The PDK used here is ASAP7 with modified .lib files: the timing, capacitance and power values were changed, while the .lef, .gds and wire RC files are unchanged. All results below are for the modified .lib, and differ from what the original PDK gives.

===== config.mk =====
export PLATFORM = asap7
export DESIGN_NAME = seq_alu
export DESIGN_NICKNAME = d
export VERILOG_FILES = /design/src/rtl/seq_alu.sv
export SDC_FILE = /design/constraint.sdc
export NUM_CORES = 1
export LEC_CHECK = 0
export BUFFER_PORTS_ARGS = -buffer_cell BUFx2_ASAP7_75t_R
export CORE_MARGIN = 1
export CORE_UTILIZATION = 57
export CORNER = WC
export DETAILED_ROUTE_END_ITERATION = 7
export GPL_TIMING_DRIVEN = 1
export PLACE_DENSITY_LB_ADDON = 0.12
export SLEW_MARGIN = 20
export SYNTH_ARGS = -nofsm -noshare
export SYNTH_HDL_FRONTEND = slang
export SYNTH_SLANG_ARGS = --single-unit
export WC_NLDM_LIB_FILES = /design/modified/asap7sc7p5t_AO_RVT_SS_nldm_211120.lib /design/modified/asap7sc7p5t_INVBUF_RVT_SS_nldm_220122.lib /design/modified/asap7sc7p5t_OA_RVT_SS_nldm_211120.lib /design/modified/asap7sc7p5t_SIMPLE_RVT_SS_nldm_211120.lib /design/modified/asap7sc7p5t_SEQ_RVT_SS_nldm_220123.lib

===== constraint.sdc =====
# times in ps, capacitances in fF
create_clock -name clk_i -period 1066 [get_ports clk_i]
set_clock_uncertainty 20 [all_clocks]
set_input_delay 159.9 -clock clk_i [delete_from_list [all_inputs] [get_ports clk_i]]
set_output_delay 159.9 -clock clk_i [all_outputs]
set_load 2 [all_outputs]

===== src/rtl/seq_alu.sv =====
// seq_alu: multi-cycle ALU with valid/ready handshakes on both sides.
// Logic/add/sub/slt complete in one cycle. mul (shift-add) and divu (restoring)
// iterate one bit per cycle.
module seq_alu #(
   parameter int unsigned WIDTH = 32,
   parameter int unsigned CNT_W = $clog2(WIDTH) + 1
) (
   input  logic             clk_i,
   input  logic             rst_n_i,
   input  logic             in_valid_i,
   output logic             in_ready_o,
   input  logic [WIDTH-1:0] data1_i,
   input  logic [WIDTH-1:0] data2_i,
   input  logic [2:0]       ALUCtrl_i,
   output logic             out_valid_o,
   input  logic             out_ready_i,
   output logic [WIDTH-1:0] data_o,
   output logic             zero_o,
   output logic             div0_o,
   output logic             busy_o
);

   typedef enum logic [1:0] {IDLE, BUSY, DONE} state_t;

   localparam logic [2:0] OP_ADD  = 3'b000;
   localparam logic [2:0] OP_XOR  = 3'b001;
   localparam logic [2:0] OP_SUB  = 3'b010;
   localparam logic [2:0] OP_SLT  = 3'b011;
   localparam logic [2:0] OP_AND  = 3'b100;
   localparam logic [2:0] OP_OR   = 3'b101;
   localparam logic [2:0] OP_DIVU = 3'b110;
   localparam logic [2:0] OP_MUL  = 3'b111;

   state_t             state_q;
   logic [WIDTH-1:0]   a_q;          // mul: shifting multiplicand; divu: dividend -> quotient
   logic [WIDTH-1:0]   b_q;          // mul: shifting multiplier;   divu: divisor
   logic [WIDTH-1:0]   acc_q;
   logic [WIDTH:0]     rem_q;
   logic [CNT_W-1:0]   count_q;
   logic               is_div_q;
   logic               div0_pend_q;
   logic               out_valid_q;
   logic [WIDTH-1:0]   data_q;
   logic               zero_q;
   logic               div0_q;

   logic               accept_c;
   logic               is_iter_c;
   logic [WIDTH-1:0]   alu_d;
   logic [WIDTH-1:0]   acc_d;
   logic [WIDTH+1:0]   rem_sh_d;
   logic [WIDTH+1:0]   rem_diff_d;
   logic               div_ok_d;
   logic [WIDTH:0]     rem_d;
   logic [WIDTH-1:0]   quo_d;

   assign in_ready_o  = (state_q == IDLE) || ((state_q == DONE) && out_ready_i);
   assign accept_c    = in_valid_i && in_ready_o;
   assign is_iter_c   = (ALUCtrl_i == OP_DIVU) || (ALUCtrl_i == OP_MUL);
   assign busy_o      = (state_q == BUSY);
   assign out_valid_o = out_valid_q;
   assign data_o      = data_q;
   assign zero_o      = zero_q;
   assign div0_o      = div0_q;

   // Single-cycle result straight from the input operands
   always_comb begin
      alu_d = '0;
      case (ALUCtrl_i)
         OP_ADD:  alu_d = data1_i + data2_i;
         OP_XOR:  alu_d = data1_i ^ data2_i;
         OP_SUB:  alu_d = data1_i - data2_i;
         OP_SLT:  alu_d = WIDTH'($signed(data1_i) < $signed(data2_i));
         OP_AND:  alu_d = data1_i & data2_i;
         OP_OR:   alu_d = data1_i | data2_i;
         default: alu_d = '0;
      endcase
   end

   // One shift-add step and one restoring-division step
   always_comb begin
      acc_d      = b_q[0] ? (acc_q + a_q) : acc_q;
      rem_sh_d   = {rem_q, a_q[WIDTH-1]};
      rem_diff_d = rem_sh_d - {2'b00, b_q};
      div_ok_d   = ~rem_diff_d[WIDTH+1];
      rem_d      = div_ok_d ? rem_diff_d[WIDTH:0] : rem_sh_d[WIDTH:0];
      quo_d      = {a_q[WIDTH-2:0], div_ok_d};
   end

   // Control FSM and datapath registers
   always_ff @(posedge clk_i or negedge rst_n_i) begin
      if (!rst_n_i) begin
         state_q     <= IDLE;
         a_q         <= '0;
         b_q         <= '0;
         acc_q       <= '0;
         rem_q       <= '0;
         count_q     <= '0;
         is_div_q    <= 1'b0;
         div0_pend_q <= 1'b0;
         out_valid_q <= 1'b0;
         data_q      <= '0;
         zero_q      <= 1'b0;
         div0_q      <= 1'b0;
      end else if (accept_c) begin
         if (is_iter_c) begin
            state_q     <= BUSY;
            a_q         <= data1_i;
            b_q         <= data2_i;
            acc_q       <= '0;
            rem_q       <= '0;
            count_q     <= CNT_W'(WIDTH);
            is_div_q    <= (ALUCtrl_i == OP_DIVU);
            div0_pend_q <= (ALUCtrl_i == OP_DIVU) && (data2_i == '0);
            out_valid_q <= 1'b0;
         end else begin
            state_q     <= DONE;
            data_q      <= alu_d;
            zero_q      <= (alu_d == '0);
            div0_q      <= 1'b0;
            out_valid_q <= 1'b1;
         end
      end else begin
         case (state_q)
            BUSY: begin
               if (count_q != '0) begin
                  count_q <= count_q - CNT_W'(1);
                  if (is_div_q) begin
                     rem_q <= rem_d;
                     a_q   <= quo_d;
                  end else begin
                     acc_q <= acc_d;
                     a_q   <= {a_q[WIDTH-2:0], 1'b0};
                     b_q   <= {1'b0, b_q[WIDTH-1:1]};
                  end
               end else begin
                  state_q     <= DONE;
                  data_q      <= is_div_q ? a_q : acc_q;
                  zero_q      <= (is_div_q ? a_q : acc_q) == '0;
                  div0_q      <= div0_pend_q;
                  out_valid_q <= 1'b1;
               end
            end
            DONE: begin
               if (out_ready_i) begin
                  state_q     <= IDLE;
                  out_valid_q <= 1'b0;
               end
            end
            default: ;
         endcase
      end
   end

endmodule


===== asap7_excerpts/config.mk =====
# Excerpt of asap7/config.mk
# The design's config.mk overrides what is set with ?=.
export DONT_USE_CELLS          = *x1p*_ASAP7* *xp*_ASAP7*
export DONT_USE_CELLS          += SDF* ICG*
export IO_PLACER_H             ?= M4
export IO_PLACER_V             ?= M5
export MIN_ROUTING_LAYER       ?= M2
export MIN_CLK_ROUTING_LAYER   ?= M4
export MAX_ROUTING_LAYER       ?= M7

===== asap7_excerpts/tech.lef =====
# Excerpt of asap7/lef/asap7_tech_1x_201209.lef
LAYER M2
  TYPE ROUTING ;
  DIRECTION HORIZONTAL ;
  WIDTH 0.018 ;
  PITCH 0.045 0.036 ;
END M2
LAYER M3
  TYPE ROUTING ;
  DIRECTION VERTICAL ;
  PITCH 0.036 ;
  WIDTH 0.018 ;
END M3
LAYER M4
  TYPE ROUTING ;
  DIRECTION HORIZONTAL ;
  PITCH 0.048 ;
  WIDTH 0.024 ;
END M4
LAYER M5
  TYPE ROUTING ;
  DIRECTION VERTICAL ;
  PITCH 0.048 ;
  WIDTH 0.024 ;
END M5
LAYER M6
  TYPE ROUTING ;
  DIRECTION HORIZONTAL ;
  PITCH 0.064 ;
  WIDTH 0.032 ;
END M6
LAYER M7
  TYPE ROUTING ;
  DIRECTION VERTICAL ;
  PITCH 0.064 ;
  WIDTH 0.032 ;
  TYPE ROUTING ;
  DIRECTION VERTICAL ;
END M7
# Excerpt of asap7/lef/asap7sc7p5t_28_R_1x_220121a.lef
SITE asap7sc7p5t
  CLASS CORE ;
  SIZE 0.054 BY 0.270 ;
END asap7sc7p5t

===== asap7_excerpts/setRC.tcl =====
# Excerpt of asap7/setRC.tcl
# Resistance in kohm and capacitance in fF, per um of wire. Final timing uses extracted values instead.
set_layer_rc -layer M2 -resistance 4.62311E-02 -capacitance 1.84542E-01
set_layer_rc -layer M3 -resistance 3.63251E-02 -capacitance 1.53955E-01
set_layer_rc -layer M4 -resistance 2.03083E-02 -capacitance 1.89434E-01
set_layer_rc -layer M5 -resistance 1.93005E-02 -capacitance 1.71593E-01
set_layer_rc -layer M6 -resistance 1.18619E-02 -capacitance 1.76146E-01
set_layer_rc -layer M7 -resistance 1.25311E-02 -capacitance 1.47030E-01
set_wire_rc -signal -resistance 3.23151E-02 -capacitance 1.73323E-01
set_wire_rc -clock -resistance 5.13971E-02 -capacitance 1.44549E-01

===== asap7_excerpts/modified/cells.lib =====
/* Modified .lib (not the original ASAP7 values) */
/* An excerpt, not the whole library; the values are the modified ones that the flow read. Cells:
   for some kinds of gate, the type with the most instances after synthesis of the first run. Some
   cells of the worst setup path after layout of the first run are included. Delay tables are given
   for some arcs of that path, cut to the rows and columns near its slews and loads. Of an arc's
   conditions, only those that set its delay on the path are kept. Further tables are examples, with
   their first few index points only. Units and nominal conditions, the same in each file, are given
   once. Everything else is left out. */
/* /design/modified/asap7sc7p5t_AO_RVT_SS_nldm_211120.lib (modified) */
library (asap7sc7p5t_AO_RVT_SS_nldm_211120) {
  delay_model : table_lookup;
  capacitive_load_unit (1,ff);
  leakage_power_unit : "1pW";
  time_unit : "1ps";
  voltage_unit : "1V";
  input_threshold_pct_fall : 50;
  input_threshold_pct_rise : 50;
  nom_voltage : 0.63;
  output_threshold_pct_fall : 50;
  output_threshold_pct_rise : 50;
  slew_lower_threshold_pct_fall : 10;
  slew_lower_threshold_pct_rise : 10;
  slew_upper_threshold_pct_fall : 90;
  slew_upper_threshold_pct_rise : 90;
  lu_table_template (delay_template_7x7_x1) {
    variable_1 : input_net_transition;
    variable_2 : total_output_net_capacitance;
  }
  power_lut_template (power_template_7x7_x1) {
    variable_1 : input_transition_time;
    variable_2 : total_output_net_capacitance;
  }
  cell (AO21x1_ASAP7_75t_R) {
    area : 0.08748;
    leakage_power () {
      value : 1021.16;
    }
    pin (Y) {
      direction : output;
      function : "(A1 * A2) + (B)";
      internal_power () {
        related_pin : "B";
        when : "(!A1 * !A2)";
        rise_power (power_template_7x7_x1) {
          index_1 ("5, 10");
          index_2 ("0.72, 1.44");
          values ( \
            "0.123025, 0.127061", \
            "0.119462, 0.123654" \
          );
        }
      }
    }
    pin (A1) {
      direction : input;
      capacitance : 0.4682;
    }
    pin (A2) {
      direction : input;
      capacitance : 0.480709;
    }
    pin (B) {
      direction : input;
      capacitance : 0.481518;
    }
  }
  cell (AO21x2_ASAP7_75t_R) {
    area : 0.10206;
    pin (Y) {
      direction : output;
      function : "(A1 * A2) + (B)";
      timing () {
        related_pin : "A2";
        timing_sense : positive_unate;
        timing_type : combinational;
        cell_rise (delay_template_7x7_x1) {
          index_1 ("40, 80");
          index_2 ("2.88, 5.76");
          values ( \
            "77.4997, 94.378", \
            "94.0844, 111.225" \
          );
        }
      }
    }
    pin (A1) {
      direction : input;
      capacitance : 0.468607;
    }
    pin (A2) {
      direction : input;
      capacitance : 0.482014;
    }
    pin (B) {
      direction : input;
      capacitance : 0.482562;
    }
  }
}
/* /design/modified/asap7sc7p5t_INVBUF_RVT_SS_nldm_220122.lib (modified) */
library (asap7sc7p5t_INVBUF_RVT_SS_nldm_211120) {
  lu_table_template (delay_template_7x7_x1) {
    variable_1 : input_net_transition;
    variable_2 : total_output_net_capacitance;
  }
  cell (BUFx2_ASAP7_75t_R) {
    area : 0.0729;
    leakage_power () {
      value : 1225.84;
    }
    pin (Y) {
      direction : output;
      function : "A";
      timing () {
        related_pin : "A";
        timing_sense : positive_unate;
        timing_type : combinational;
        cell_rise (delay_template_7x7_x1) {
          index_1 ("5, 10, 20");
          index_2 ("1.44, 2.88");
          values ( \
            "35.3903, 43.072", \
            "38.1411, 45.8571", \
            "43.3506, 50.9971" \
          );
        }
      }
    }
    pin (A) {
      direction : input;
      capacitance : 0.400135;
    }
  }
  cell (INVx1_ASAP7_75t_R) {
    area : 0.04374;
    leakage_power () {
      value : 431.366;
    }
    pin (Y) {
      direction : output;
      function : "!A";
    }
    pin (A) {
      direction : input;
      capacitance : 0.463013;
    }
  }
  cell (INVx2_ASAP7_75t_R) {
    area : 0.05832;
    pin (Y) {
      direction : output;
      function : "!A";
      timing () {
        related_pin : "A";
        timing_sense : negative_unate;
        timing_type : combinational;
        cell_fall (delay_template_7x7_x1) {
          index_1 ("40, 80, 160");
          index_2 ("1.44, 2.88, 5.76");
          values ( \
            "23.9222, 31.9656, 44.1141", \
            "32.2932, 43.7233, 60.6291", \
            "43.4574, 59.2032, 82.9713" \
          );
        }
      }
    }
    pin (A) {
      direction : input;
      capacitance : 0.887488;
    }
  }
}
/* /design/modified/asap7sc7p5t_OA_RVT_SS_nldm_211120.lib (modified) */
library (asap7sc7p5t_OA_RVT_SS_nldm_211120) {
  lu_table_template (delay_template_7x7_x1) {
    variable_1 : input_net_transition;
    variable_2 : total_output_net_capacitance;
  }
  cell (OA211x2_ASAP7_75t_R) {
    area : 0.11664;
    leakage_power () {
      value : 1503.96;
    }
    pin (Y) {
      direction : output;
      function : "(A1 * B * C) + (A2 * B * C)";
    }
    pin (A1) {
      direction : input;
      capacitance : 0.493245;
    }
    pin (A2) {
      direction : input;
      capacitance : 0.524729;
    }
    pin (B) {
      direction : input;
      capacitance : 0.397787;
    }
    pin (C) {
      direction : input;
      capacitance : 0.40892;
    }
  }
  cell (OAI22x1_ASAP7_75t_R) {
    area : 0.1458;
    pin (Y) {
      direction : output;
      function : "(!A1 * !A2) + (!B1 * !B2)";
      timing () {
        related_pin : "B1";
        timing_sense : negative_unate;
        timing_type : combinational;
        when : "(A1 * A2 * !B2)";
        cell_rise (delay_template_7x7_x1) {
          index_1 ("10, 20, 40");
          index_2 ("0.72, 1.44, 2.88");
          values ( \
            "18.5057, 23.0434, 32.0485", \
            "20.9899, 25.5255, 34.5901", \
            "25.3416, 30.3812, 39.5096" \
          );
        }
      }
    }
    pin (A1) {
      direction : input;
      capacitance : 1.07515;
    }
    pin (A2) {
      direction : input;
      capacitance : 1.22602;
    }
    pin (B1) {
      direction : input;
      capacitance : 0.98119;
    }
    pin (B2) {
      direction : input;
      capacitance : 1.13193;
    }
  }
}
/* /design/modified/asap7sc7p5t_SIMPLE_RVT_SS_nldm_211120.lib (modified) */
library (asap7sc7p5t_SIMPLE_RVT_SS_nldm_211120) {
  lu_table_template (delay_template_7x7_x1) {
    variable_1 : input_net_transition;
    variable_2 : total_output_net_capacitance;
  }
  power_lut_template (power_template_7x7_x1) {
    variable_1 : input_transition_time;
    variable_2 : total_output_net_capacitance;
  }
  cell (AND2x2_ASAP7_75t_R) {
    area : 0.08748;
    leakage_power () {
      value : 1445.41;
    }
    pin (Y) {
      direction : output;
      function : "(A * B)";
    }
    pin (A) {
      direction : input;
      capacitance : 0.335622;
    }
    pin (B) {
      direction : input;
      capacitance : 0.367791;
    }
  }
  cell (AND2x4_ASAP7_75t_R) {
    area : 0.1458;
    pin (Y) {
      direction : output;
      function : "(A * B)";
      timing () {
        related_pin : "A";
        timing_sense : positive_unate;
        timing_type : combinational;
        cell_fall (delay_template_7x7_x1) {
          index_1 ("20, 40");
          index_2 ("2.88, 5.76");
          values ( \
            "42.2706, 48.1001", \
            "51.4575, 57.2368" \
          );
        }
      }
    }
    pin (A) {
      direction : input;
      capacitance : 0.71461;
    }
    pin (B) {
      direction : input;
      capacitance : 0.686155;
    }
  }
  cell (MAJx2_ASAP7_75t_R) {
    area : 0.13122;
    leakage_power () {
      value : 1883.45;
    }
    pin (Y) {
      direction : output;
      function : "(A * B) + (A * C) + (B * C)";
      timing () {
        related_pin : "A";
        timing_sense : positive_unate;
        timing_type : combinational;
        when : "(!B * C)";
        cell_rise (delay_template_7x7_x1) {
          index_1 ("80, 160");
          index_2 ("1.44, 2.88");
          values ( \
            "57.9661, 64.3787", \
            "73.6517, 80.3005" \
          );
        }
      }
    }
    pin (A) {
      direction : input;
      capacitance : 0.444704;
    }
    pin (B) {
      direction : input;
      capacitance : 0.836984;
    }
    pin (C) {
      direction : input;
      capacitance : 0.706097;
    }
  }
  cell (NAND2x1_ASAP7_75t_R) {
    area : 0.08748;
    leakage_power () {
      value : 458.955;
    }
    pin (Y) {
      direction : output;
      function : "(!A) + (!B)";
      timing () {
        related_pin : "A";
        timing_sense : negative_unate;
        timing_type : combinational;
        cell_rise (delay_template_7x7_x1) {
          index_1 ("5, 10, 20");
          index_2 ("0.72, 1.44");
          values ( \
            "16.1529, 21.2748", \
            "17.9272, 23.0931", \
            "21.7448, 26.8793" \
          );
        }
      }
    }
    pin (A) {
      direction : input;
      capacitance : 0.91565;
    }
    pin (B) {
      direction : input;
      capacitance : 0.9152;
    }
  }
  cell (NOR2x1_ASAP7_75t_R) {
    area : 0.08748;
    leakage_power () {
      value : 513.961;
    }
    pin (Y) {
      direction : output;
      function : "(!A * !B)";
      timing () {
        related_pin : "A";
        timing_sense : negative_unate;
        timing_type : combinational;
        cell_rise (delay_template_7x7_x1) {
          index_1 ("5, 10");
          index_2 ("0.72, 1.44");
          values ( \
            "22.5904, 30.1236", \
            "25.2344, 32.8235" \
          );
        }
      }
    }
    pin (A) {
      direction : input;
      capacitance : 0.996617;
    }
    pin (B) {
      direction : input;
      capacitance : 1.01299;
    }
  }
  cell (OR2x2_ASAP7_75t_R) {
    area : 0.08748;
    leakage_power () {
      value : 1181.16;
    }
    pin (Y) {
      direction : output;
      function : "(A) + (B)";
      timing () {
        related_pin : "A";
        timing_sense : positive_unate;
        timing_type : combinational;
        cell_rise (delay_template_7x7_x1) {
          index_1 ("5, 10, 20");
          index_2 ("1.44, 2.88");
          values ( \
            "30.7455, 36.9994", \
            "32.9649, 39.2129", \
            "37.1702, 43.4021" \
          );
        }
      }
    }
    pin (A) {
      direction : input;
      capacitance : 0.444652;
    }
    pin (B) {
      direction : input;
      capacitance : 0.457612;
    }
  }
  cell (TIEHIx1_ASAP7_75t_R) {
    area : 0.04374;
    leakage_power () {
      value : 0.496549;
    }
    pin (H) {
      direction : output;
      function : "1";
    }
  }
  cell (XNOR2x2_ASAP7_75t_R) {
    area : 0.16038;
    leakage_power () {
      value : 1771.18;
    }
    pin (Y) {
      direction : output;
      function : "(A * B) + (!A * !B)";
      timing () {
        related_pin : "B";
        timing_sense : negative_unate;
        timing_type : combinational;
        when : "!A";
        cell_fall (delay_template_7x7_x1) {
          index_1 ("20, 40");
          index_2 ("1.44, 2.88");
          values ( \
            "85.0463, 93.5552", \
            "93.2754, 101.798" \
          );
        }
      }
      internal_power () {
        related_pin : "B";
        when : "!A";
        rise_power (power_template_7x7_x1) {
          index_1 ("5, 10");
          index_2 ("1.44, 2.88, 5.76");
          values ( \
            "0.664199, 0.673675, 0.682848", \
            "0.658121, 0.667397, 0.676606" \
          );
        }
      }
    }
    pin (A) {
      direction : input;
      capacitance : 0.694687;
    }
    pin (B) {
      direction : input;
      capacitance : 0.661269;
    }
  }
}
/* /design/modified/asap7sc7p5t_SEQ_RVT_SS_nldm_220123.lib (modified) */
library (asap7sc7p5t_SEQ_RVT_SS_nldm_220123) {
  lu_table_template (delay_template_7x7) {
    variable_1 : input_net_transition;
    variable_2 : total_output_net_capacitance;
  }
  power_lut_template (passive_power_template_7x1) {
    variable_1 : input_transition_time;
  }
  cell (DFFASRHQNx1_ASAP7_75t_R) {
    area : 0.37908;
    leakage_power () {
      value : 1761.93;
    }
    pin (QN) {
      direction : output;
      function : "IQN";
      timing () {
        related_pin : "CLK";
        timing_sense : non_unate;
        timing_type : rising_edge;
        cell_rise (delay_template_7x7) {
          index_1 ("20, 40");
          index_2 ("1.44, 2.88, 5.76");
          values ( \
            "139.926, 161.09, 196.123", \
            "150.793, 171.953, 206.998" \
          );
        }
      }
    }
    pin (CLK) {
      direction : input;
      capacitance : 0.447001;
      internal_power () {
        when : "(!D * !RESETN * !SETN * !QN)";
        rise_power (passive_power_template_7x1) {
          index_1 ("5, 10, 20");
          values ( \
            "0.216513, 0.21491, 0.21237" \
          );
        }
      }
    }
    pin (D) {
      direction : input;
      capacitance : 0.543645;
    }
    pin (RESETN) {
      direction : input;
      capacitance : 0.725146;
    }
    pin (SETN) {
      direction : input;
      capacitance : 1.0572;
    }
    ff (IQN,IQNN) {
      clear : "!SETN";
      clocked_on : "CLK";
      next_state : "!D";
      preset : "!RESETN";
    }
  }
}

Results with the modified .lib:
# Cells and area after synthesis of the first run, for the excerpt's cell types
# cell_type n total_area_um2
set synth_cell_usage {}
lappend synth_cell_usage {AO21x1 254 22.220}
lappend synth_cell_usage {BUFx2 201 14.653}
lappend synth_cell_usage {AND2x2 191 16.709}
lappend synth_cell_usage {INVx1 182 7.961}
lappend synth_cell_usage {DFFASRHQNx1 173 65.581}
lappend synth_cell_usage {NAND2x1 132 11.547}
lappend synth_cell_usage {XNOR2x2 126 20.208}
lappend synth_cell_usage {OA211x2 124 14.463}
lappend synth_cell_usage {MAJx2 104 13.647}
lappend synth_cell_usage {OR2x2 48 4.199}
lappend synth_cell_usage {NOR2x1 41 3.587}
lappend synth_cell_usage {OAI22x1 36 5.249}
lappend synth_cell_usage {AO21x2 3 0.306}
lappend synth_cell_usage {AND2x4 1 0.146}
lappend synth_cell_usage {TIEHIx1 1 0.044}
lappend synth_cell_usage {{other types (32)} 684 83.748}
lappend synth_cell_usage {total 2301 284.266}

# Worst setup path after layout of the first run, arc by arc
# Loads are pin plus wire capacitance. Wire resistance can move a delay away from a plain table lookup.
dict set report layout_launch {
  path_kind {register -> register}
  launch_clock_arrival_ps 167.9
}
# cell_type pins edge_in_out input_wire_delay_ps in_slew_ps load_fF cell_delay_ps out_arrival_ps
set layout_path_arcs {}
lappend layout_path_arcs {DFFASRHQNx1 {CLK to QN} {rise to rise} 0.0 32.4 1.91 153.4 321.3}
lappend layout_path_arcs {INVx2 {A to Y} {rise to fall} 0.1 76.5 1.77 34.1 355.5}
lappend layout_path_arcs {AND2x4 {A to Y} {fall to fall} 0.1 36.9 1.25 46.7 402.3}
lappend layout_path_arcs {FAx1 {CI to CON} {fall to rise} 0.1 17.0 1.71 47.7 450.1}
lappend layout_path_arcs {INVx2 {A to Y} {rise to fall} 0.4 97.4 2.20 41.1 491.6}
lappend layout_path_arcs {FAx1 {A to CON} {fall to rise} 0.1 45.9 1.38 53.0 544.7}
lappend layout_path_arcs {MAJx2 {A to Y} {rise to rise} 0.1 99.4 0.95 59.5 604.4}
lappend layout_path_arcs {MAJx2 {C to Y} {rise to rise} 0.1 20.7 1.40 40.3 644.8}
lappend layout_path_arcs {AO21x1 {A1 to Y} {rise to rise} 0.1 24.1 1.35 56.5 701.4}
lappend layout_path_arcs {AO221x1 {B2 to Y} {rise to rise} 0.1 43.8 1.45 81.8 783.4}
lappend layout_path_arcs {AO21x2 {A2 to Y} {rise to rise} 0.1 52.2 3.05 83.5 866.9}
lappend layout_path_arcs {AO21x1 {A1 to Y} {rise to rise} 0.4 51.4 2.79 81.7 949.0}
lappend layout_path_arcs {AO221x1 {A2 to Y} {rise to rise} 0.5 79.4 1.88 109.0 1058.6}
lappend layout_path_arcs {AO21x1 {A1 to Y} {rise to rise} 0.2 64.1 0.73 61.4 1120.1}
lappend layout_path_arcs {AND3x1 {A to Y} {rise to rise} 0.1 30.9 1.02 52.5 1172.7}
lappend layout_path_arcs {XNOR2x2 {B to Y} {rise to fall} 0.1 30.3 1.14 87.5 1260.3}
lappend layout_path_arcs {OAI22x1 {B1 to Y} {fall to rise} 0.1 26.7 0.63 21.9 1282.2}
dict set report layout_path_end {
  arrival_time_ps 1282.3
  t_required_ps 1153.0
  slack_ps -129.3
}

Results with the modified .lib:
==> results of run 1 <==
state kept, by name (all words and copies together) (netlist names), 6 cells and up:
register / count
rem_q: 33
a_q: 32
acc_q: 32
b_q: 32
data_o: 32
count_q: 6
layout by cell type, fill, tap and decap left out, drive strengths merged, types with 8 or more instances in the layout:
cell type | synthesis | layout
OR2 | 48 | 48
AOI221 | 8 | 8
AND4 | 22 | 22
AO31 | 9 | 9
AO22 | 14 | 14
NOR2 | 41 | 41
OR4 | 19 | 19
DFFASRHQN | 173 | 173
AOI21 | 126 | 126
AO21 | 257 | 257
AO221 | 35 | 35
AO32 | 11 | 11
NAND3 | 8 | 8
NAND2 | 132 | 132
OR3 | 37 | 37
BUF | 222 | 406
OA22 | 10 | 10
XOR2 | 70 | 70
INV | 182 | 191
OAI22 | 36 | 36
OR5 | 9 | 9
AND3 | 91 | 91
AND2 | 192 | 192
MAJ | 104 | 104
OAI21 | 69 | 69
XNOR2 | 129 | 129
OA211 | 124 | 124
TIEHI | 1 | 173
OA21 | 80 | 80
layout make-up:
type	count	area [um^2]
multi-input combinational	1723	195.3
fill	2630	155.7
sequential	173	65.58
timing repair buffer	388	49.44
inverter	182	8.048
tie	173	7.567
clock buffer	18	5.511
tap	164	4.782
clock inverter	12	1.852
cells in the mapped netlist, types with 80 or more instances:
cell type / count / area [um^2]
AO21x1: 254 / 22.22
BUFx2: 201 / 14.65
AND2x2: 191 / 16.71
INVx1: 182 / 7.961
DFFASRHQNx1: 173 / 65.58
NAND2x1: 132 / 11.55
AOI21x1: 126 / 14.70
XNOR2x2: 126 / 20.21
OA211x2: 124 / 14.46
MAJx2: 104 / 13.65
AND3x1: 91 / 7.961
OA21x2: 80 / 8.165
critical path: stages (launching register included):
cell and delay (ps):
DFFASRHQNx1 153, INVx2 34, AND2x4 47, FAx1 48, INVx2 41, FAx1 53
MAJx2 60, MAJx2 40, AO21x1 57, AO221x1 82, AO21x2 83, AO21x1 82
AO221x1 109, AO21x1 61, AND3x1 52, XNOR2x2 87, OAI22x1 22
report_power, final:
group | leakage, nW | total, mW | switching [mW] | internal [mW]
Sequential | 190 | 0.345 | 0.0830 | 0.261
Clock | 92.2 | 0.228 | 0.0663 | 0.162
Combinational | 2090 | 1.59 | 0.519 | 1.06
what timing repair did:
item / CTS / global route
hold endpoints to repair: 27 / 0
gates cloned: 1 / 0
setup buffers: 6 / 3
hold buffers: 3 / 0
setup endpoints to repair: 35 / 38
pin swaps: 25 / 17
stage by stage:
step	util	std cells	instance area (um^2)	worst slack, ps
after floorplan	-	2473	292.4	-90.77
after global routing	0.6847	2833	338.1	-163.6
after global placement	0.6626	2792	327.2	-125.9
after detailed placement	0.6626	2792	327.2	-131.3
final	0.6847	2833	338.1	-129.3
after CTS	0.6843	2832	337.9	-108.7
cell families after synthesis:
logic type | count (synthesis)
AOI/OAI and AO/OA | 806
xor gates and xnor gates | 199
adders and majority gates | 109
buffers and inverters | 404
DFF | 173
other | 1
and+or+nand+nor | 609
per-layer routing:
layer / vias up / global-route usage
M2: 13070 / 0.3706
M7: - / 0
M1: 8547 / -
M3: 1726 / 0.3044
M4: 138 / 0.04006
M5: 4 / 0.03688
M6: 0 / 0
worst max path at each step:
stage / to / slack, ps / cells past startpoint
finish: rem_q[31] / -129 / 16
global route: rem_q[31] / -164 / 16
CTS: rem_q[31] / -109 / 16
detailed placement: rem_q[31] / -131 / 16
global placement: rem_q[31] / -126 / 16
floorplan: rem_q[31] / -91 / 16
==> summary.md, run 1 <==
| Metric | Value |
|---|---|
| Setup_tns | -1505 ps |
| Register bit total from synthesis | 173 |
| NumNets Final | 2734 |
| Worst Hold End | out_valid_o |
| Reg2reg start | b_q[0] |
| Worst VDD drop | approximately 3200 uV |
| Worst Path Required | between 1000 and 1500 ps |
| Setup WS post-layout | -129.3 ps |
| Dpl hpwl | 5941 um |
| Routed length on M2 | 2639 um |
| Fmax | 836.6 MHz |
| Avg Vias per Cell | around 8.3 |
| Async set or reset register ratio after synthesis | 1.000 |
| Critical path origin | b_q[0] |
| Number of global-route vias before repair | 20780 |
| PortBufs | 107 |
| Xor/xnor cell area share of the yosys netlist | 0.1124 |
| Die Footprint | around 590 um^2 |
| Lkg Pwr | approximately 2400 nW |
| M3 WL | 3639 um |
| Crit Path Max Fanout | 4 |
| Num CTS Buffers | 17 |
| Initial DRC Count | 639 |
| R2R setup slack | -129 ps |
| Core ar. | 493.8 um^2 |
| Largest net degree at the start of global routing | 60 |
| CTS H-tree lvls | 4 |
| GRT overflow | 0 |
| Hold_sp | out_ready_i |
| Final Hold Slack | ~22 ps |
| Final wirelength | 7539 um |
| Normalized max-slew margin | 0.2976 |
| Vias | 23480 |
| Final Setup Violations | 33 |
| Antenna diodes | 0 |
| Compound-Gate Fraction of Synth Area | 0.3231 |
| Clk sink count | 173 |
| GPL Wtd Cong | ~0.63 |
| Register area share after synthesis | 0.2307 |
| DRC Markers | 0 |
| Die W | between 20 and 25 um |
| Total power | about 2.2 mW |
| Min cycle time layout | 1195 ps |
| Ratio of cells with drive above 1 in the final layout | 0.4560 |
| Final-report hold violation count | 0 |
| Failing checks | negative setup slack |
| Min-Delay Path Class | input port to flop |
| Worst endpoint data arrival time | 1282 ps |
| Post-synthesis cell area | 284.3 um^2 |
| Clock Pin Slew Worst Setup and Hold Paths | 32 ps |
| I/O pins | 108 |
| Drt wl/cell | between 2 and 3 um |
| Adder-cell share of the synthesized area | 0.05160 |
| CTS tree | built |
| Max Used Layer | M6 |
| Worst Hold Depth | 3 |
| Worst reg-to-reg path cell count | 16 |
| Yosys cell types | 47 |
| Syn_area_per_cell | 0.1235 um^2 |
| Max-Cap Viols | 0 |
| Initial Util | 0.5757 |
| WL M4 | 1008 um |
| Main combinational cell family by area after synthesis | compound AO/OA/AOI/OAI gates |
| GRT Total Usage | 0.1537 |
| Critical R2R Capture | rem_q[31] |
| Simple-gate share of the synthesized area | 0.1945 |
| Yosys warns | 1 |
| Num rows | 82 |
| Clk Latency, worst-skew pair | about 170 ps |
| Final worst-path cycle share | 1.121 |
| Die H | 24.33 um |
| Number of max-slew violations in the final report | 0 |
| Root Buffer | BUFx8 |
| First-pass GRT wire length | between 10000 and 15000 um |
| Crit Path Category | flop to flop |
| CTS Buffer Depth | 2 |
| Top_reg_cell synth | DFFASRHQNx1 |
| Element type at the critical path start | flop |
| RSZ-0062 raised after global routing | yes |
| Cells after synthesis | 2301 |
| Worst-Margin Slew | 224.8 ps |
| Power Dens Cells | 6383 nW/um^2 |
| Detailed-router iteration count before antenna repair | 4 |
| Area Growth Syn to Fin | 18.94% |
| Status | finished with violations |
| Worst setup EP type | flop |
| Remaining antenna violation count | 0 |
Power figures use the tool's default switching activity.
==> inputs of run 2 (changes only) <==
Settings changed: CORE_MARGIN 1 to not set, SKIP_CTS_REPAIR_TIMING set to 1.
Results with the modified .lib:
==> summary.md, run 2 (synthesized netlist as in run 1, its figures left out) <==
| Metric | Value |
|---|---|
| Status | finished with violations |
| Failing checks | negative setup slack |
| Num rows | 82 |
| Num CTS Buffers | 17 |
| Avg Vias per Cell | 8.315 |
| I/O pins | 108 |
| Min-Delay Path Class | input port to flop |
| Power Dens Cells | around 6300 nW/um^2 |
| RSZ-0062 raised after global routing | yes |
| Drt wl/cell | roughly 2.7 um |
| M3 usage | 0.3002 |
| Most Crowded Layer GR | M2 |
| Die H | 24.33 um |
| GRT Total Usage | 0.1522 |
| Max FFs per register | 33 |
| Critical-path cell list | INVx2, AND2x2, FAx1, INVx2, FAx1, MAJx2, MAJx2, AO21x1, AO221x1, AO21x2, AO21x2, AO221x1, AO21x1, AND3x1, XNOR2x2, OAI22x1 |
| Clock Pin Slew Worst Setup and Hold Paths | 32 ps |
| Comb pwr share | 0.732 |
| Antenna diodes | 0 |
| Final Hold Slack | 22.07 ps |
| Final Cell Area | between 300 and 400 um^2 |
| CTS H-tree lvls | 4 |
| Worst Path Required | 1153 ps |
| Number of max-slew violations in the final report | 0 |
| Most flops, register | rem_q |
| CTS tree | built |
| Core ar. | between 400 and 500 um^2 |
| Die Footprint | 592.0 um^2 |
| Number of global-route vias before repair | a little over 20000 |
| Clk Latency, worst-skew pair | 170 ps |
| Final Setup Violations | 32 |
| CP max stage delay | 163 ps |
| Fmax | ~840 MHz |
| Vias | 23560 |
| Largest net degree at the start of global routing | 60 |
| Dpl hpwl | 5941 um |
| Clk pwr share | 0.107 |
| Final worst-path cycle share | 1.120 |
| GRT overflow | 0 |
| Setup WS post-layout | -127.6 ps |
| Detailed-router iteration count before antenna repair | 4 |
| Root Buffer | BUFx8 |
| Area Growth Syn to Fin | 18.52% |
| Initial DRC Count | 582 |
| GPL Wtd Cong | 0.6349 |
| Ratio of cells with drive above 1 in the final layout | 0.4554 |
| Fin util | 0.6823 |
| GRT M2 Usage | 0.3677 |
| Worst setup EP type | flop |
| Lkg Pwr | 2352 nW |
| Total power | 2.134 mW |
| Normalized max-slew margin | 0.3020 |
| GRT M4 Usage | 0.04012 |
| Final wirelength | 7535 um |
| Final-report hold violation count | 0 |
| Setup_tns | -1892 ps |
| Fillers | 2636 |
| Max-Cap Viols | 0 |
| Worst-Margin Slew | roughly 220 ps |
| Net Sw Power | 0.6622 mW |
| Crit-path slowest cell | DFFASRHQNx1 |
| PortBufs | ~110 |
| Element type at the critical path start | flop |
| Sw Share | 0.3102 |
| Reg power frac | 0.162 |
| Commonest non-fill, non-tap cell in the layout | BUFx6f |
| NumNets Final | between 2000 and 3000 |
| Clk sink count | roughly 170 |
| Crit Path Category | flop to flop |
| DP Area | around 330 um^2 |
| Die W | 24.33 um |
| Min cycle time layout | roughly 1200 ps |
| Remaining antenna violation count | 0 |
| Initial Util | 0.5757 |
| Crit Path Max Fanout | 4 |
| Worst endpoint data arrival time | 1281 ps |
| Internal power | 1.470 mW |
| First-pass GRT wire length | 11300 um |
| Commonest cells after routing, fill and taps aside | BUFx6f (273), AO21x1 (247), AND2x2 (189), INVx1 (176) |
| CTS Buffer Depth | 2 |
| Worst VDD drop | 3202 uV |
| DRC Markers | 0 |
-- run 2: cell types whose count changed in the layout (fill, tap and decap cells not counted), sizes merged --
cell,delta
BUF,+1
-- run 2: power by group through the flow --
| stage | Sequential, mW | Clock [mW] | Combinational (mW) |
|---|---|---|---|
| floorplan | 0.302 | 0 | 1.28 |
| global placement | 0.346 | 0 | 1.49 |
| detailed placement | 0.347 | 0 | 1.51 |
| CTS | 0.344 | 0.229 | 1.51 |
| global route | 0.350 | 0.235 | 1.61 |
| finish | 0.345 | 0.228 | 1.56 |
-- run 2: cell type report --
class	count	area, um^2	share of cell area
multi-input combinational	1723	194.0	0.5760
sequential	173	65.58	0.1947
timing repair buffer	389	49.51	0.1470
inverter	182	8.048	0.02389
tie	173	7.567	0.02246
clock buffer	18	5.511	0.01636
tap	164	4.782	0.01419
clock inverter	12	1.852	0.005496
-- run 2: through the flow --
stage,instances,setup slack (ps)
2_1_floorplan,2473,-90.77
3_3_place_gp,2792,-125.9
3_5_place_dp,2792,-131.3
4_1_cts,2822,-141.2
5_1_grt,2834,-158.7
6_report,2834,-127.6
-- run 2: metal layers --
layer,share of wire,vias up,wire length [um]
M7,0,-,0
M6,0,0,0
M5,0.032,0,243
M4,0.13,134,986
M3,0.48,1720,3618
M2,0.36,13160,2685
M1,-,8549,-
-- run 2: final timing paths --
check / endpoint / from / cells after the start / slack [ps]
max: rem_q[31] / b_q[0] / 16 / -128
min: out_valid_o / out_ready_i / 3 / 22
max reg2reg: rem_q[31] / b_q[0] / 16 / -128
min reg2reg: count_q[5] / count_q[5] / 1 / 103
max in group asynchronous: data_o[12] / rst_n_i / 4 / 796
min in group asynchronous: rem_q[26] / rst_n_i / 3 / 34
-- run 2: worst max-delay path: cells and delay by family, from the launching register on --
family	cells	cell delay, ps
fa+ha+maj	4	190
compound gates	7	538
flops	1	163
simple gates	2	81
xor+xnor	1	63
buf+inv	2	76
==> inputs of run 3 (changes only) <==
Settings changed: BUFFER_PORTS_ARGS -buffer_cell BUFx2_ASAP7_75t_R to -buffer_cell BUFx4_ASAP7_75t_R, TNS_END_PERCENT set to 50.
Results with the modified .lib:
==> summary.md, run 3 (synthesized netlist as in run 1, its figures left out) <==
| Metric | Value |
|---|---|
| Num rows | between 80 and 90 |
| R2R setup slack | -123 ps |
| Number of max-slew violations in the final report | 0 |
| GRT overflow | 0 |
| Root Buffer | BUFx8 |
| RSZ-0062 raised after global routing | yes |
| Number of global-route vias before repair | 20590 |
| CTS Buffer Depth | 2 |
| Final Setup Violations | 33 |
| Final Cell Area | 338.4 um^2 |
| Element type at the critical path start | flop |
| Die H | approximately 24 um |
| GRT Total Usage | 0.1529 |
| Initial Util | 0.5757 |
| Fillers | 2638 |
| Critical path buffers and inverters | 2 |
| GPL Wtd Cong | ~0.66 |
| Critical-path cell list | INVx2, AND2x4, FAx1, INVx1, FAx1, MAJx2, MAJx2, AO21x1, AO221x1, AO21x2, AO21x2, AO221x1, NAND3x1, AND3x1, XNOR2x2, OAI22x1 |
| Avg Vias per Cell | ~8.4 |
| Clk Latency, worst-skew pair | 168 ps |
| Final worst-path cycle share | 1.116 |
| Dpl hpwl | 5907 um |
| Status | finished with violations |
| Drt wl/cell | 2.685 um |
| CTS H-tree lvls | 4 |
| Remaining antenna violation count | 0 |
| Failing checks | negative setup slack |
| Num CTS Buffers | 17 |
| Fmax | 840.8 MHz |
| DP Area | 328.2 um^2 |
| Die W | 24.33 um |
| CP max stage delay | 165 ps |
| Vias | 23640 |
| Normalized max-slew margin | 0.2902 |
| Clock Pin Slew Worst Setup and Hold Paths | about 30 ps |
| Detailed-router iteration count before antenna repair | 4 |
| PortBufs | 107 |
| NumNets Final | between 2000 and 3000 |
| Min-Delay Path Class | input port to flop |
| Max-Cap Viols | 0 |
| Crit Path Max Fanout | 4 |
| Ratio of cells with drive above 1 in the final layout | 0.4508 |
| Crit Path Category | flop to flop |
| Initial DRC Count | 712 |
| CP top delay family | compound AO/OA/AOI/OAI gates |
| Worst Path Required | ~1200 ps |
| Max FFs per register | 33 |
| CTS tree | built |
| Area Growth Syn to Fin | 19.04% |
| Final wirelength | 7568 um |
| Worst-Margin Slew | 227.1 ps |
| Final-report hold violation count | 0 |
| First-pass GRT wire length | 11350 um |
| Die Footprint | 592.0 um^2 |
| Power Dens Cells | 6375 nW/um^2 |
| Total power | 2.157 mW |
| Crit-path slowest cell | DFFASRHQNx1 |
| Commonest cells after routing, fill and taps aside | BUFx6f (256), AO21x1 (247), INVx1 (181), AND2x2 (175) |
| Worst VDD drop | 3294 uV |
| Antenna diodes | 0 |
| Clk sink count | 173 |
| Min cycle time layout | 1189 ps |
| Worst endpoint data arrival time | 1276 ps |
| Core ar. | 493.8 um^2 |
| Worst setup EP type | flop |
| Setup WS post-layout | -123.4 ps |
| Largest net degree at the start of global routing | 78 |
| DRC Markers | 0 |
| Most flops, register | rem_q |
| Commonest non-fill, non-tap cell in the layout | BUFx6f |
| Lkg Pwr | between 2000 and 2500 nW |
| I/O pins | 108 |
==> run 3: cell count changes in the layout (fill, tap and decap cells not counted), sizes merged <==
cell     change
AO211        +1
BUF         -16
CKINVDC      -1
INV          +1
==> run 3: tightest hold or removal path: stages <==
cell     delay [ps]
BUFx4            40
AO21x1           48
NAND2x1          16
==> run 3: layer usage <==
layer | part of all wire | vias to the layer above | wire [um] | track usage
M2 | 0.36 | 13180 | 2701 | 0.3684
M5 | 0.032 | 2 | 245 | 0.03619
M7 | 0 | - | 0 | 0
M3 | 0.48 | 1800 | 3630 | 0.3007
M4 | 0.13 | 140 | 989 | 0.04340
M1 | - | 8519 | - | -
M6 | 0.00013 | 0 | 1 | 0
==> run 3: final cells by class <==
type	count	area [um^2]	share of cell area
Tap cell	164	4.782	0.01413
Sequential cell	173	65.58	0.1938
Inverter	182	8.019	0.02370
Tie cell	173	7.567	0.02236
Multi-Input combinational cell	1724	195.2	0.5767
Timing Repair Buffer	371	49.78	0.1471
Clock buffer	20	5.919	0.01749
Clock inverter	12	1.589	0.004696
==> run 3: final timing paths <==
| kind | startpoint | end | cells after the start |
|---|---|---|---|
| worst max-delay path | b_q[0] | rem_q[31] | 16 |
| worst min-delay path | out_ready_i | out_valid_o | 3 |
| worst max register to register | b_q[0] | rem_q[31] | 16 |
| worst min register to register | count_q[5] | count_q[5] | 1 |
| max in group asynchronous | rst_n_i | b_q[14] | 3 |
| min in group asynchronous | rst_n_i | count_q[3] | 3 |
==> run 3: per-stage QoR <==
step	TNS, ps	hold slack [ps]	instances	utilization	worst slack, ps
final	-2068	39.89	2819	0.6853	-123.4
after global routing	-2966	29.04	2819	0.6853	-156.3
after floorplan	-447.6	95.55	2473	-	-90.77
after CTS	-2826	-52.24	2810	0.6798	-149.8
after detailed placement	-2963	101.7	2778	0.6646	-139.1
after global placement	-2716	100.3	2775	0.6639	-129.1
==> run 3: where the power goes <==
group | internal, mW | switching (mW)
clock network | 0.172 | 0.0660
logic | 1.06 | 0.516
registers | 0.262 | 0.0840
